File: src/rtl/eight_bit_serial_subtractor_pkg.sv
// Shared types and constants for the bit-serial subtractor: FSM state encoding
// and the width/counter sizing used by the top level.
package eight_bit_serial_subtractor_pkg;

  typedef enum logic [1:0] {
    IDLE  = 2'd0,
    SHIFT = 2'd1,
    DONE  = 2'd2
  } state_e;

  localparam int WIDTH_DEFAULT = 8;

  // The counter must reach WIDTH itself, hence one bit beyond $clog2.
  function automatic int cnt_width(input int width);
    return $clog2(width) + 1;
  endfunction

  localparam int CNT_WIDTH_DEFAULT = cnt_width(WIDTH_DEFAULT);

endpackage

File: src/rtl/eight_bit_serial_subtractor_full_subtractor.sv
// Single-bit full subtractor: D = A - B - Bin, with the borrow out on Bout.
module full_subtractor (
  input  logic A,
  input  logic B,
  input  logic Bin,
  output logic D,
  output logic Bout
);

  assign D    = A ^ B ^ Bin;
  assign Bout = (~A & B) | (~(A ^ B) & Bin);

endmodule

File: src/rtl/eight_bit_serial_subtractor.sv
// Bit-serial subtractor D = A - B - Bin, LSB first through one full-subtractor
// cell; operands captured on start, result held until the next accepted start.
module eight_bit_serial_subtractor
  import eight_bit_serial_subtractor_pkg::*;
#(
  parameter int WIDTH = WIDTH_DEFAULT
) (
  input  logic             clk,
  input  logic             rst,
  input  logic             start,
  input  logic [WIDTH-1:0] A,
  input  logic [WIDTH-1:0] B,
  input  logic             Bin,
  output logic             busy,
  output logic             done,
  output logic [WIDTH-1:0] D,
  output logic             borrowout
);

  localparam int CNT_W = cnt_width(WIDTH);

  state_e           state_q, state_d;
  logic [CNT_W-1:0] cnt_q, cnt_d;
  logic [WIDTH-1:0] a_sr_q, a_sr_d;
  logic [WIDTH-1:0] b_sr_q, b_sr_d;
  logic [WIDTH-1:0] d_q, d_d;
  logic [WIDTH-2:0] res_q, res_d;
  logic             bw_q, bw_d;
  logic             borrowout_q, borrowout_d;
  logic             diff_bit;
  logic             bw_next;
  logic [WIDTH-1:0] res_full;

  full_subtractor u_cell (
    .A   (a_sr_q[0]),
    .B   (b_sr_q[0]),
    .Bin (bw_q),
    .D   (diff_bit),
    .Bout(bw_next)
  );

  // Partial result fills from the MSB; after WIDTH shifts bit 0 sits at the LSB.
  assign res_full = {diff_bit, res_q};

  always_comb begin
    state_d     = state_q;
    cnt_d       = cnt_q;
    a_sr_d      = a_sr_q;
    b_sr_d      = b_sr_q;
    bw_d        = bw_q;
    res_d       = res_q;
    d_d         = d_q;
    borrowout_d = borrowout_q;

    case (state_q)
      IDLE, DONE: begin
        if (start) begin
          a_sr_d  = A;
          b_sr_d  = B;
          bw_d    = Bin;
          cnt_d   = '0;
          state_d = SHIFT;
        end else begin
          state_d = IDLE;
        end
      end
      SHIFT: begin
        a_sr_d = {1'b0, a_sr_q[WIDTH-1:1]};
        b_sr_d = {1'b0, b_sr_q[WIDTH-1:1]};
        bw_d   = bw_next;
        res_d  = res_full[WIDTH-1:1];
        cnt_d  = cnt_q + CNT_W'(1);
        if (cnt_q == CNT_W'(WIDTH - 1)) begin
          d_d         = res_full;
          borrowout_d = bw_next;
          state_d     = DONE;
        end
      end
      default: state_d = IDLE;
    endcase
  end

  always_ff @(posedge clk) begin
    if (rst) begin
      state_q     <= IDLE;
      cnt_q       <= '0;
      a_sr_q      <= '0;
      b_sr_q      <= '0;
      bw_q        <= 1'b0;
      res_q       <= '0;
      d_q         <= '0;
      borrowout_q <= 1'b0;
    end else begin
      state_q     <= state_d;
      cnt_q       <= cnt_d;
      a_sr_q      <= a_sr_d;
      b_sr_q      <= b_sr_d;
      bw_q        <= bw_d;
      res_q       <= res_d;
      d_q         <= d_d;
      borrowout_q <= borrowout_d;
    end
  end

  assign busy      = (state_q == SHIFT);
  assign done      = (state_q == DONE);
  assign D         = d_q;
  assign borrowout = borrowout_q;

endmodule
File: config.mk
export PLATFORM = asap7
export DESIGN_NAME = eight_bit_serial_subtractor
export DESIGN_NICKNAME = d
export VERILOG_FILES = /design/src/rtl/eight_bit_serial_subtractor_pkg.sv /design/src/rtl/eight_bit_serial_subtractor_full_subtractor.sv /design/src/rtl/eight_bit_serial_subtractor.sv
export SDC_FILE = /design/constraint.sdc
export NUM_CORES = 1
export LEC_CHECK = 0
export BUFFER_PORTS_ARGS = -buffer_cell BUFx2_ASAP7_75t_R
export CAP_MARGIN = 20
export CORE_AREA = 2.5 2.5 12.7 7.9
export CORNER = BC
export DETAILED_ROUTE_END_ITERATION = 16
export DIE_AREA = 0 0 15.2 10.4
export PLACE_DENSITY = 0.81
export SLEW_MARGIN = 10
export SYNTH_ARGS = -nofsm -noshare
export SYNTH_HDL_FRONTEND = slang
export SYNTH_SLANG_ARGS = --single-unit
File: constraint.sdc
# times in ps, capacitances in fF
create_clock -name clk -period 180 [get_ports clk]
set_input_delay 45 -clock clk [delete_from_list [all_inputs] [get_ports clk]]
set_output_delay 45 -clock clk [all_outputs]
set_load 1 [all_outputs]
After elaboration in Yosys (flattened, before gate mapping)
Cells that the tools add are included.
{"block": "op_classes", "add_sub_neg": 1, "eq_ne": 5, "mux": 11, "bitwise_logic": 7, "n_reduce_logical": 5}
{"operator": "one-hot mux 8 bit (2 select lines)", "n": 2}
{"operator": "2-to-1 mux 8 bit", "n": 2}
{"operator": "one-hot mux 4 bit (2 select lines)", "n": 1}
{"operator": "adder 4 x 1 -> 4 bit (second input constant)", "n": 1}
{"operator": "== test 4 x 3 -> 1 bit (second input constant)", "n": 1}
{"operator": "2-to-1 mux 4 bit", "n": 1}
{"operator": "one-hot mux 2 bit (2 select lines)", "n": 1}
{"operator": "AND reduction 2 bit", "n": 2}
{"operator": "AND 1 bit", "n": 2}
{"operator": "== test 2 x 1 -> 1 bit (second input constant)", "n": 1}
{"operator": "== test 2 bit (second input constant)", "n": 1}
{"operator": "logical NOT 2 bit", "n": 1}
{"operator": "2-to-1 mux 1 bit", "n": 2}
{"operator": "2-to-1 mux 2 bit", "n": 1}
{"operator": "!= test 2 x 1 -> 1 bit (second input constant)", "n": 1}
{"operator": "!= test 2 bit (second input constant)", "n": 1}
{"operator": "NOT 1 bit", "n": 2}
{"operator": "one-hot mux 1 bit (2 select lines)", "n": 1}
{"operator": "nonzero test 2 bit", "n": 1}
{"operator": "OR reduction 2 bit", "n": 1}
{"operator": "bitwise XOR 1 bit", "n": 2}
{"operator": "bitwise OR 1 bit", "n": 1}
{"block": "totals", "regBits": 39, "elab_cells": 37}

Logic depth before layout (Yosys ltp)
Gate-level depths: netlist (run 1).
{"block": "logic_depth", "word_depth": 5, "mapped_depth": 5, "ltp_nobuf": 5}

Cells and area by module
Synthesis (run 1) repeated with hierarchy kept, for this count alone.
{"block": "hier_totals", "cells_unflattened": 196, "area_unflattened_um2": 27.090}
{"mod": "eight_bit_serial_subtractor", "instances": 1, "cells_each": 193, "area_each_um2": 26.740, "seq_area_each_um2": 11.372}
{"mod": "full_subtractor", "instances": 1, "cells_each": 3, "area_each_um2": 0.350, "seq_area_each_um2": 0.000}

Least setup slack after synthesis (run 1)
Ideal clock, no wire load.
{"block": "synth_timing", "path_type": "register to output", "startpoint": "reg state_q[0]", "endpoint": "out busy", "arrival_ps": 105.9, "required_ps": 135.0, "setup_slack_ps": 29.1, "stages_incl_launch_ff": 6, "path_cell_list": "DFFHQNx1 -> BUFx3 -> INVx2 -> BUFx3 -> NAND2x2 -> INVx1"}
{"block": "synth_between", "elab_chain_cells": 1}
{"item": "start, declared", "line_no": "eight_bit_serial_subtractor.sv:22", "source": "state_e state_q, state_d;"}
{"item": "start signal, assigned", "line_no": "eight_bit_serial_subtractor.sv:94", "source": "state_q <= state_d;"}
{"item": "== test 2 x 1 -> 1 bit", "line_no": "eight_bit_serial_subtractor.sv:105", "source": "assign busy = (state_q == SHIFT);"}
{"item": "end, declared", "line_no": "eight_bit_serial_subtractor.sv:14", "source": "output logic busy,"}
No other way between the ends.

Worst setup path after layout (run 1)
{"block": "layout_timing", "startpoint": "reg state_q[0]", "endpoint": "out done"}
{"block": "layout_between", "elab_chain_cells": 1}
{"item": "== test 2 bit", "line_no": "eight_bit_serial_subtractor.sv:106", "source": "assign done = (state_q == DONE);"}
{"item": "end, declared", "line_no": "eight_bit_serial_subtractor.sv:15", "source": "output logic done,"}
No other way between the ends.

==> impl_metrics.yaml, run 1 <==
die:
  io_pins: 31
  rows: 19
  coreArea_sq_um: 52.08
  die_x_microns: 15.20
  dieArea_sq_um: 158.1
  die_y_microns: 10.40
  initial_core_util_pct: 51.68
yosys:
  ys_seq_area_share_pct: 42.25
  synth_area_leader_cell: "DFFHQNx1"
  ys_top_cells_by_area: "DFFHQNx1, OA211x2, OA21x2, AO32x1, INVx1"
  synth.cell_area_sq_um: 26.92
  synth_top_area_share_pct: 42.25
  netlist_instances: 196
  syn_nets: 217
  avgSynthCellArea_sq_um: 0.1373
  yosysWarnings: 1
  ys_ff_latch: 39
  ys_types: 25
sta:
  max_freq_ghz: 5.416
  hold_viol_final: 0
  max-slew-margin-rel_pct: 80.38
  holdWs_ps: 29.10
  period_minus_slack_ps: 184.6
  tightest_slew_ps: 62.77
  grt_setup_unrepaired: "true"
  fin_crit_sh_pct: 102.6
  slew_viol_final: 0
  fin_ws_ps: -4.648
  fin_skew_ps: 3.089
  setup_viol_count_final: 1
route:
  top_layer: "M5"
  wl_per_cell_microns: 2.029
  ant_nets: 0
  dr.pass1.iters: 3
  via_per_inst: 7.361
  m2Wirelength_microns: 235
  m4WireLength_microns: 82
  drc: 0
  drt_iter0_markers: 54
  wl_microns: 562
  vias: 2039
  route.m3.wl_microns: 225
pwr:
  vdd_drop_max_mv: 8.712
  p_per_area_nw_per_um2: 21190
  total_leakage_power_nw: 19.75
  power_mw: 0.6771
worst_setup_path:
  required_ps: 135
  crit_arrival_ps: 140
  worst-path-max-fanout: 5
  worstSetupEndpointType: "primary output"
  worst_setup_path_start_kind: "flip-flop"
  critPathKind: "flip-flop to primary output"
placement:
  dpl.hpwl_microns: 403.7
  post-place-ws_ps: 14.48
  dp.cells: 260
  portBuffers: 30
  place_congestion: 0.5499
clocking:
  numCtsBuffers: 5
  clk_pin_slew_worst_paths_ps: 27
  cts_sinks: 39
  htree_num_levels: 2
  clock_path_buffers: 2
  worstSkewPairLatency_ps: 39
  cts_tree: "done"
  cts-root-buf: "BUFx2"
global_route:
  grt_pass1_wl_microns: 874
  grt_pass1_vias: 1736
  grt_start_max_net_pins: 18
  gr-usage-all-layers_pct: 4.232
  grt_overflow: 0
final_layout:
  nNetsFinal: 259
  antenna_cells: 0
  utilization_pct: 61.37
  layout_commonest_cell: "DFFHQNx1"
  final_cells: 277
  area_growth_pct: 18.74
  final_cell_mix: "DFFHQNx1, INVx1, BUFx2"
  drive_gt1_share_pct: 46.86
worst_hold_path:
  hp-class: "primary input to flip-flop"
status:
  violations: "setup timing"
  status: "finished, violations left"
flow_run:
  cap_violations: 0
synth_stat cells (all sizes together):
library cell and n:
AND2 4, AND3 10, AND4 4, AND5 1
AO31 1, AO32 16, AOI211 8, AOI221 7
BUF 19, DFFHQN 39, FA 1, INV 36
NAND2 2, NOR2 2, NOR3 1, OA21 19
OA211 21, OA31 1, OR3 2, OR4 1
OR5 1
through the flow:
stage          cell area, sq um  TNS, ps
3_3_place_gp              30.08        0
6_report                  31.96   -4.648
2_1_floorplan             26.91        0
5_1_grt                   31.96   -10.97
4_1_cts                   31.77   -6.496
3_5_place_dp              30.08        0
worst paths after layout:
kind	slack, ps	to	depth (start not counted)	startpoint
worst max-delay path	-5	done	3	state_q[0]
worst max register to register	5	b_sr_q[2]	6	state_q[0]
worst min-delay path	29	a_sr_q[7]	3	A[7]
worst min register to register	40	D[2]	1	D[2]
cells by family (layout without fill, tap and decap cells):
| kind of cell | after synthesis | count (layout) | share of synthesized area [%] |
|---|---|---|---|
| simple gates | 28 | 28 | 10.08 |
| flops | 39 | 39 | 42.25 |
| compound gates | 73 | 73 | 35.43 |
| fa+ha+maj | 1 | 1 | 0.7584 |
| buf+inv | 55 | 98 | 11.48 |
state kept, by name (all words and copies together), names as in the netlist:
name / cells
res_q: 7
cnt_q: 4
a_sr_q: 8
bw_q: 1
state_q: 2
D: 8
b_sr_q: 8
borrowout: 1
power breakdown:
part,switching [mW],leakage [nW],internal [mW]
Clock,0.112,0.582,0.0916
Sequential,0.00873,6.41,0.348
Combinational,0.0558,12.8,0.0610
Total,0.177,19.7,0.500
cell type report:
type / instances / area (sq um)
Clock inverter: 1 / 0.07290
Multi-Input combinational cell: 102 / 12.57
Fill cell: 262 / 20.12
Sequential cell: 39 / 11.39
Timing Repair Buffer: 54 / 4.476
Inverter: 36 / 1.633
Tap cell: 38 / 1.108
Clock buffer: 7 / 0.7144
worst max-delay path: stages, from the launching register on:
cell and delay (ps):
DFFHQNx2 57, BUFx6f 19, AND2x4 13, BUFx6f 11
layer usage:
layer  up-vias  track usage [%]
M1         793                -
M5           0            1.116
M3         168            6.720
M6           0                0
M7           -                0
M2        1055            10.84
M4          23            2.165
repair_timing:
action | CTS | global route
setup buffers | 6 | 2
hold buffers | 0 | 0
pin swaps | 0 | 1
setup endpoints to repair | 2 | 5
gates resized for setup | 10 | 1
gates cloned | 1 | 0
Power figures use the tool's default switching activity.
==> run 2, diff against run 1 <==
--- a/config.mk
+++ b/config.mk
@@ -9,9 +9,11 @@
 export CAP_MARGIN = 20
 export CORE_AREA = 2.5 2.5 12.7 7.9
 export CORNER = BC
+export CTS_CLUSTER_SIZE = 25
 export DETAILED_ROUTE_END_ITERATION = 16
 export DIE_AREA = 0 0 15.2 10.4
 export PLACE_DENSITY = 0.81
+export RECOVER_POWER = 50
 export SLEW_MARGIN = 10
 export SYNTH_ARGS = -nofsm -noshare
 export SYNTH_HDL_FRONTEND = slang
==> impl_metrics.yaml, run 2 (synthesized netlist as in run 1, its figures left out) <==
final_layout:
  drive_gt1_share_pct: 46.86
  final_cell_mix: "DFFHQNx1, BUFx2, INVx1"
  nNetsFinal: 259
  final_cells: 277
  layout_commonest_cell: "DFFHQNx1"
  nFillCells: 263
  antenna_cells: 0
  area_growth_pct: 18.69
  utilization_pct: 61.34
sta:
  max_freq_ghz: 5.416
  holdWs_ps: 29.11
  slew_viol_final: 0
  period_minus_slack_ps: 184.6
  grt_setup_unrepaired: "true"
  fin_tns_setup_ps: -4.642
  setup_viol_count_final: 1
  tightest_slew_ps: 62.68
  fin_skew_ps: 3.116
  max-slew-margin-rel_pct: 80.41
  hold_viol_final: 0
  fin_crit_sh_pct: 102.6
  fin_ws_ps: -4.642
clocking:
  clock_path_buffers: 2
  worstSkewPairLatency_ps: 39
  clk_pin_slew_worst_paths_ps: 27
  cts-root-buf: "BUFx2"
  cts_tree: "done"
  cts_sinks: 39
  htree_num_levels: 2
  numCtsBuffers: 5
status:
  status: "finished, violations left"
  violations: "setup timing"
route:
  wl_microns: 560
  drc: 0
  ant_nets: 0
  via_per_inst: 7.329
  wl_per_cell_microns: 2.022
  drt_iter0_markers: 54
  vias: 2030
  dr.pass1.iters: 3
worst_setup_path:
  crit_slowest_cell: "DFFHQNx2"
  worst_setup_path_start_kind: "flip-flop"
  required_ps: 135
  crit_arrival_ps: 140
  critPathKind: "flip-flop to primary output"
  worst-path-max-fanout: 5
  crit_chain: "BUFx6f > AND2x4 > BUFx6f"
  worstSetupEndpointType: "primary output"
  cpPeakStageDelay_ps: 57
  crit_top_cell: "BUFx6f"
placement:
  portBuffers: 30
  post-place-ws_ps: 14.48
  place_congestion: 0.5499
  dp.cells: 260
  dpl.hpwl_microns: 403.7
global_route:
  grt_pass1_wl_microns: 874
  grt_overflow: 0
  grt_start_max_net_pins: 18
  grt_pass1_vias: 1736
  gr-usage-all-layers_pct: 4.232
die:
  io_pins: 31
  coreArea_sq_um: 52.08
  die_y_microns: 10.40
  dieArea_sq_um: 158.1
  initial_core_util_pct: 51.68
  die_x_microns: 15.20
  rows: 19
pwr:
  p_per_area_nw_per_um2: 21200
  vdd_drop_max_mv: 8.711
  total_leakage_power_nw: 19.70
flow_run:
  cap_violations: 0
worst_hold_path:
  hp-class: "primary input to flip-flop"
## run 2: changes by cell type in the layout (fill, tap and decap cells not counted)
cell,previous run,this run
BUFx2,34,35
BUFx3,22,21
## run 2: final cells by class
cell class / count / area [sq um] / share of cell area [%]
sequential: 39 / 11.39 / 35.65
multi-input combinational: 102 / 12.57 / 39.34
timing repair buffer: 54 / 4.461 / 13.97
tap: 38 / 1.108 / 3.469
clock inverter: 1 / 0.07290 / 0.2282
inverter: 36 / 1.633 / 5.112
clock buffer: 7 / 0.7144 / 2.236
## run 2: power by group
part           switching [mW]  internal [mW]  leakage (nW)
Clock                   0.112         0.0916         0.582
Combinational          0.0558         0.0610          12.7
Sequential            0.00874          0.348          6.41
Total                   0.177          0.500          19.7
## run 2: timing repair
action | CTS | global route
setup buffers | 6 | 2
setup endpoints to repair | 2 | 5
pin swaps | 0 | 1
cloned | 1 | 0
hold buffers | 0 | 0
resized for setup | 10 | 1
## run 2: stage by stage
step | power (mW) | area, sq um
global placement | 0.4750 | 30.08
CTS | 0.6748 | 31.77
global route | 0.6913 | 31.94
floorplan | 0.4550 | 26.91
detailed placement | 0.4759 | 30.08
finish | 0.6772 | 31.94
## run 2: critical path, delay by kind of cell (launching register included)
family / cells / cell delay (ps)
flip-flops: 1 / 57
buffers and inverters: 2 / 30
AND/OR/NAND/NOR: 1 / 13
## run 2: path summary, 6_finish.rpt
check,cells after the start,slack (ps),startpoint,endpoint
worst min-delay path,3,29,A[7],a_sr_q[7]
worst max-delay path,3,-5,state_q[0],done
worst min register to register,1,40,D[2],D[2]
worst max register to register,6,5,state_q[0],b_sr_q[2]
## run 2: layer usage
layer | up-vias | GRT usage (%) | wire length [microns]
M3 | 160 | 6.720 | 223
M4 | 23 | 2.165 | 81
M5 | 0 | 1.116 | 19
M1 | 793 | - | -
M7 | - | 0 | 0
M2 | 1054 | 10.84 | 236
M6 | 0 | 0 | 0
==> run 3, diff against run 2 <==
--- a/config.mk
+++ b/config.mk
@@ -7,14 +7,16 @@
 export LEC_CHECK = 0
 export BUFFER_PORTS_ARGS = -buffer_cell BUFx2_ASAP7_75t_R
 export CAP_MARGIN = 20
-export CORE_AREA = 2.5 2.5 12.7 7.9
+export CORE_AREA = 2.5 2.5 12.8 7.9
 export CORNER = BC
 export CTS_CLUSTER_SIZE = 25
 export DETAILED_ROUTE_END_ITERATION = 16
-export DIE_AREA = 0 0 15.2 10.4
+export DIE_AREA = 0 0 15.3 10.4
 export PLACE_DENSITY = 0.81
 export RECOVER_POWER = 50
 export SLEW_MARGIN = 10
 export SYNTH_ARGS = -nofsm -noshare
 export SYNTH_HDL_FRONTEND = slang
+export SYNTH_HIERARCHICAL = 1
+export SYNTH_MINIMUM_KEEP_SIZE = 0
 export SYNTH_SLANG_ARGS = --single-unit
==> impl_metrics.yaml, run 3 <==
placement:
  place_congestion: 0.5469
  post-place-ws_ps: 14.67
  portBuffers: 30
  dp.cells: 258
  dpl.hpwl_microns: 378.5
global_route:
  grt_pass1_wl_microns: 886
  grt_pass1_vias: 1844
  gr-usage-all-layers_pct: 4.214
  grt_overflow: 0
  grt_start_max_net_pins: 23
die:
  rows: 19
  coreArea_sq_um: 52.63
  io_pins: 31
  die_y_microns: 10.40
  die_x_microns: 15.30
  initial_core_util_pct: 51.47
  dieArea_sq_um: 159.1
route:
  drc: 0
  dr.pass1.iters: 4
  via_per_inst: 7.275
  m4WireLength_microns: 67
  m2Wirelength_microns: 199
  vias: 2008
  drt_iter0_markers: 49
  wl_microns: 556
  wl_per_cell_microns: 2.014
  route.m3.wl_microns: 252
  ant_nets: 0
clocking:
  clk_pin_slew_worst_paths_ps: 26
  htree_num_levels: 2
  worstSkewPairLatency_ps: 39
  cts_tree: "done"
  numCtsBuffers: 5
  cts-root-buf: "BUFx2"
  clock_path_buffers: 2
  cts_sinks: 39
pwr:
  power.share.clock_pct: 35.3
  power.switching_mw: 0.1774
  p_int_mw: 0.5599
  power_frac_comb_pct: 16.4
  p_per_area_nw_per_um2: 22860
  power_mw: 0.7374
  total_leakage_power_nw: 20.16
  power_frac_seq_pct: 48.2
  vdd_drop_max_mv: 8.921
  swShare_pct: 24.06
worst_setup_path:
  crit_arrival_ps: 138
  path_buf_inv: 3
  cpLargestDelayFamily: "flip-flops"
  crit_slowest_cell: "DFFHQNx1"
  crit_chain: "BUFx3 > INVx3 > AND2x4 > BUFx6f"
  critPathKind: "flip-flop to primary output"
  worst_setup_path_start_kind: "flip-flop"
  worst-path-max-fanout: 3
  required_ps: 135
  cpPeakStageDelay_ps: 48
  worstSetupEndpointType: "primary output"
final_layout:
  final_cells: 276
  nNetsFinal: 258
  utilization_pct: 61.27
  final_cell_mix: "DFFHQNx1, BUFx2, INVx1"
  area_growth_pct: 19.05
  drive_gt1_share_pct: 47.90
  antenna_cells: 0
status:
  violations: "setup timing"
  status: "finished, violations left"
yosys:
  netlist_instances: 196
  synth.most_common_cell: "DFFHQNx1"
  yosysWarnings: 33
  synth.cell_area_sq_um: 27.09
  synth_area_leader_cell: "DFFHQNx1"
  ys_seq_area_share_pct: 41.98
  async_flop_share_pct: 0
  synth_common_cells: "DFFHQNx1, INVx1, OA211x2"
  ys_types: 26
  synth_ff_type: "DFFHQNx1"
  synth_top_area_share_pct: 41.98
  ys_ff_latch: 39
  syn_nets: 217
  ys_top_cells_by_area: "DFFHQNx1, OA211x2, AOI221x1, OA21x2, AO32x1"
  avgSynthCellArea_sq_um: 0.1382
sta:
  setup_viol_count_final: 2
  max_freq_ghz: 5.469
  grt_setup_unrepaired: "true"
  hold_viol_final: 0
  fin_skew_ps: 2.830
  max-slew-margin-rel_pct: 77.75
  tightest_slew_ps: 71.20
  fin_tns_setup_ps: -4.278
  fin_ws_ps: -2.862
  slew_viol_final: 0
  period_minus_slack_ps: 182.9
  fin_crit_sh_pct: 101.6
flow_run:
  cap_violations: 0
worst_hold_path:
  hp-class: "primary input to flip-flop"
==> run 3: cells by family (layout without fill, tap and decap cells) <==
logic type | Yosys count | count (layout) | synth area share [%]
AO/OA/AOI/OAI | 72 | 72 | 35.47
adder cells (fa/ha/maj) | 1 | 1 | 0.7535
buffers and inverters | 57 | 99 | 12.59
flip-flops | 39 | 39 | 41.98
AND/OR/NAND/NOR | 27 | 27 | 9.203
==> run 3: path summary, 6_finish.rpt <==
kind	from	endpoint	slack, ps	cells past startpoint
max reg2reg	state_q[1]	D[3]	2	5
max	state_q[1]	done	-3	4
min	rst	D[0]	20	2
min reg2reg	res_q[6]	res_q[6]	41	1
==> run 3: what timing repair did <==
item / CTS / global route
hold buffers: 0 / 0
resized for setup: 12 / 0
setup endpoints to repair: 2 / 5
pin swaps: 1 / 1
hold endpoints to repair: 0 / 0
cloned: 1 / 0
setup buffers: 8 / 1
==> run 3: layout make-up <==
cell class / count / area, sq um
sequential: 39 / 11.39
timing repair buffer: 53 / 4.447
fill: 233 / 20.38
inverter: 38 / 1.823
tap: 38 / 1.108
multi-input combinational: 100 / 12.42
clock buffer: 8 / 1.064
==> run 3: stage by stage <==
| step | hold slack (ps) | area [sq um] |
|---|---|---|
| detailed placement | 40.17 | 29.96 |
| finish | 20.28 | 32.25 |
| floorplan | 38.86 | 27.09 |
| CTS | 18.89 | 32.22 |
| global placement | 40.03 | 29.96 |
| global route | 18.72 | 32.25 |
==> run 3: routing by layer <==
metal  up-vias  share of wire [%]  global-route usage [%]
M1         786                  -                       -
M2        1059                 36                   9.144
M3         137                 45                   7.318
M4          26                 12                   2.015
M5           0                6.5                   2.324
M6           0                  0                       0
M7           -                  0                       0
==> run 3: power by group through the flow <==
| stage | sequential [mW] | clock, mW | combinational [mW] |
|---|---|---|---|
| global route | 0.357 | 0.272 | 0.126 |
| floorplan | 0.368 | 0 | 0.0946 |
| finish | 0.356 | 0.260 | 0.121 |
| CTS | 0.356 | 0.263 | 0.121 |
| global placement | 0.369 | 0 | 0.110 |
| detailed placement | 0.370 | 0 | 0.112 |
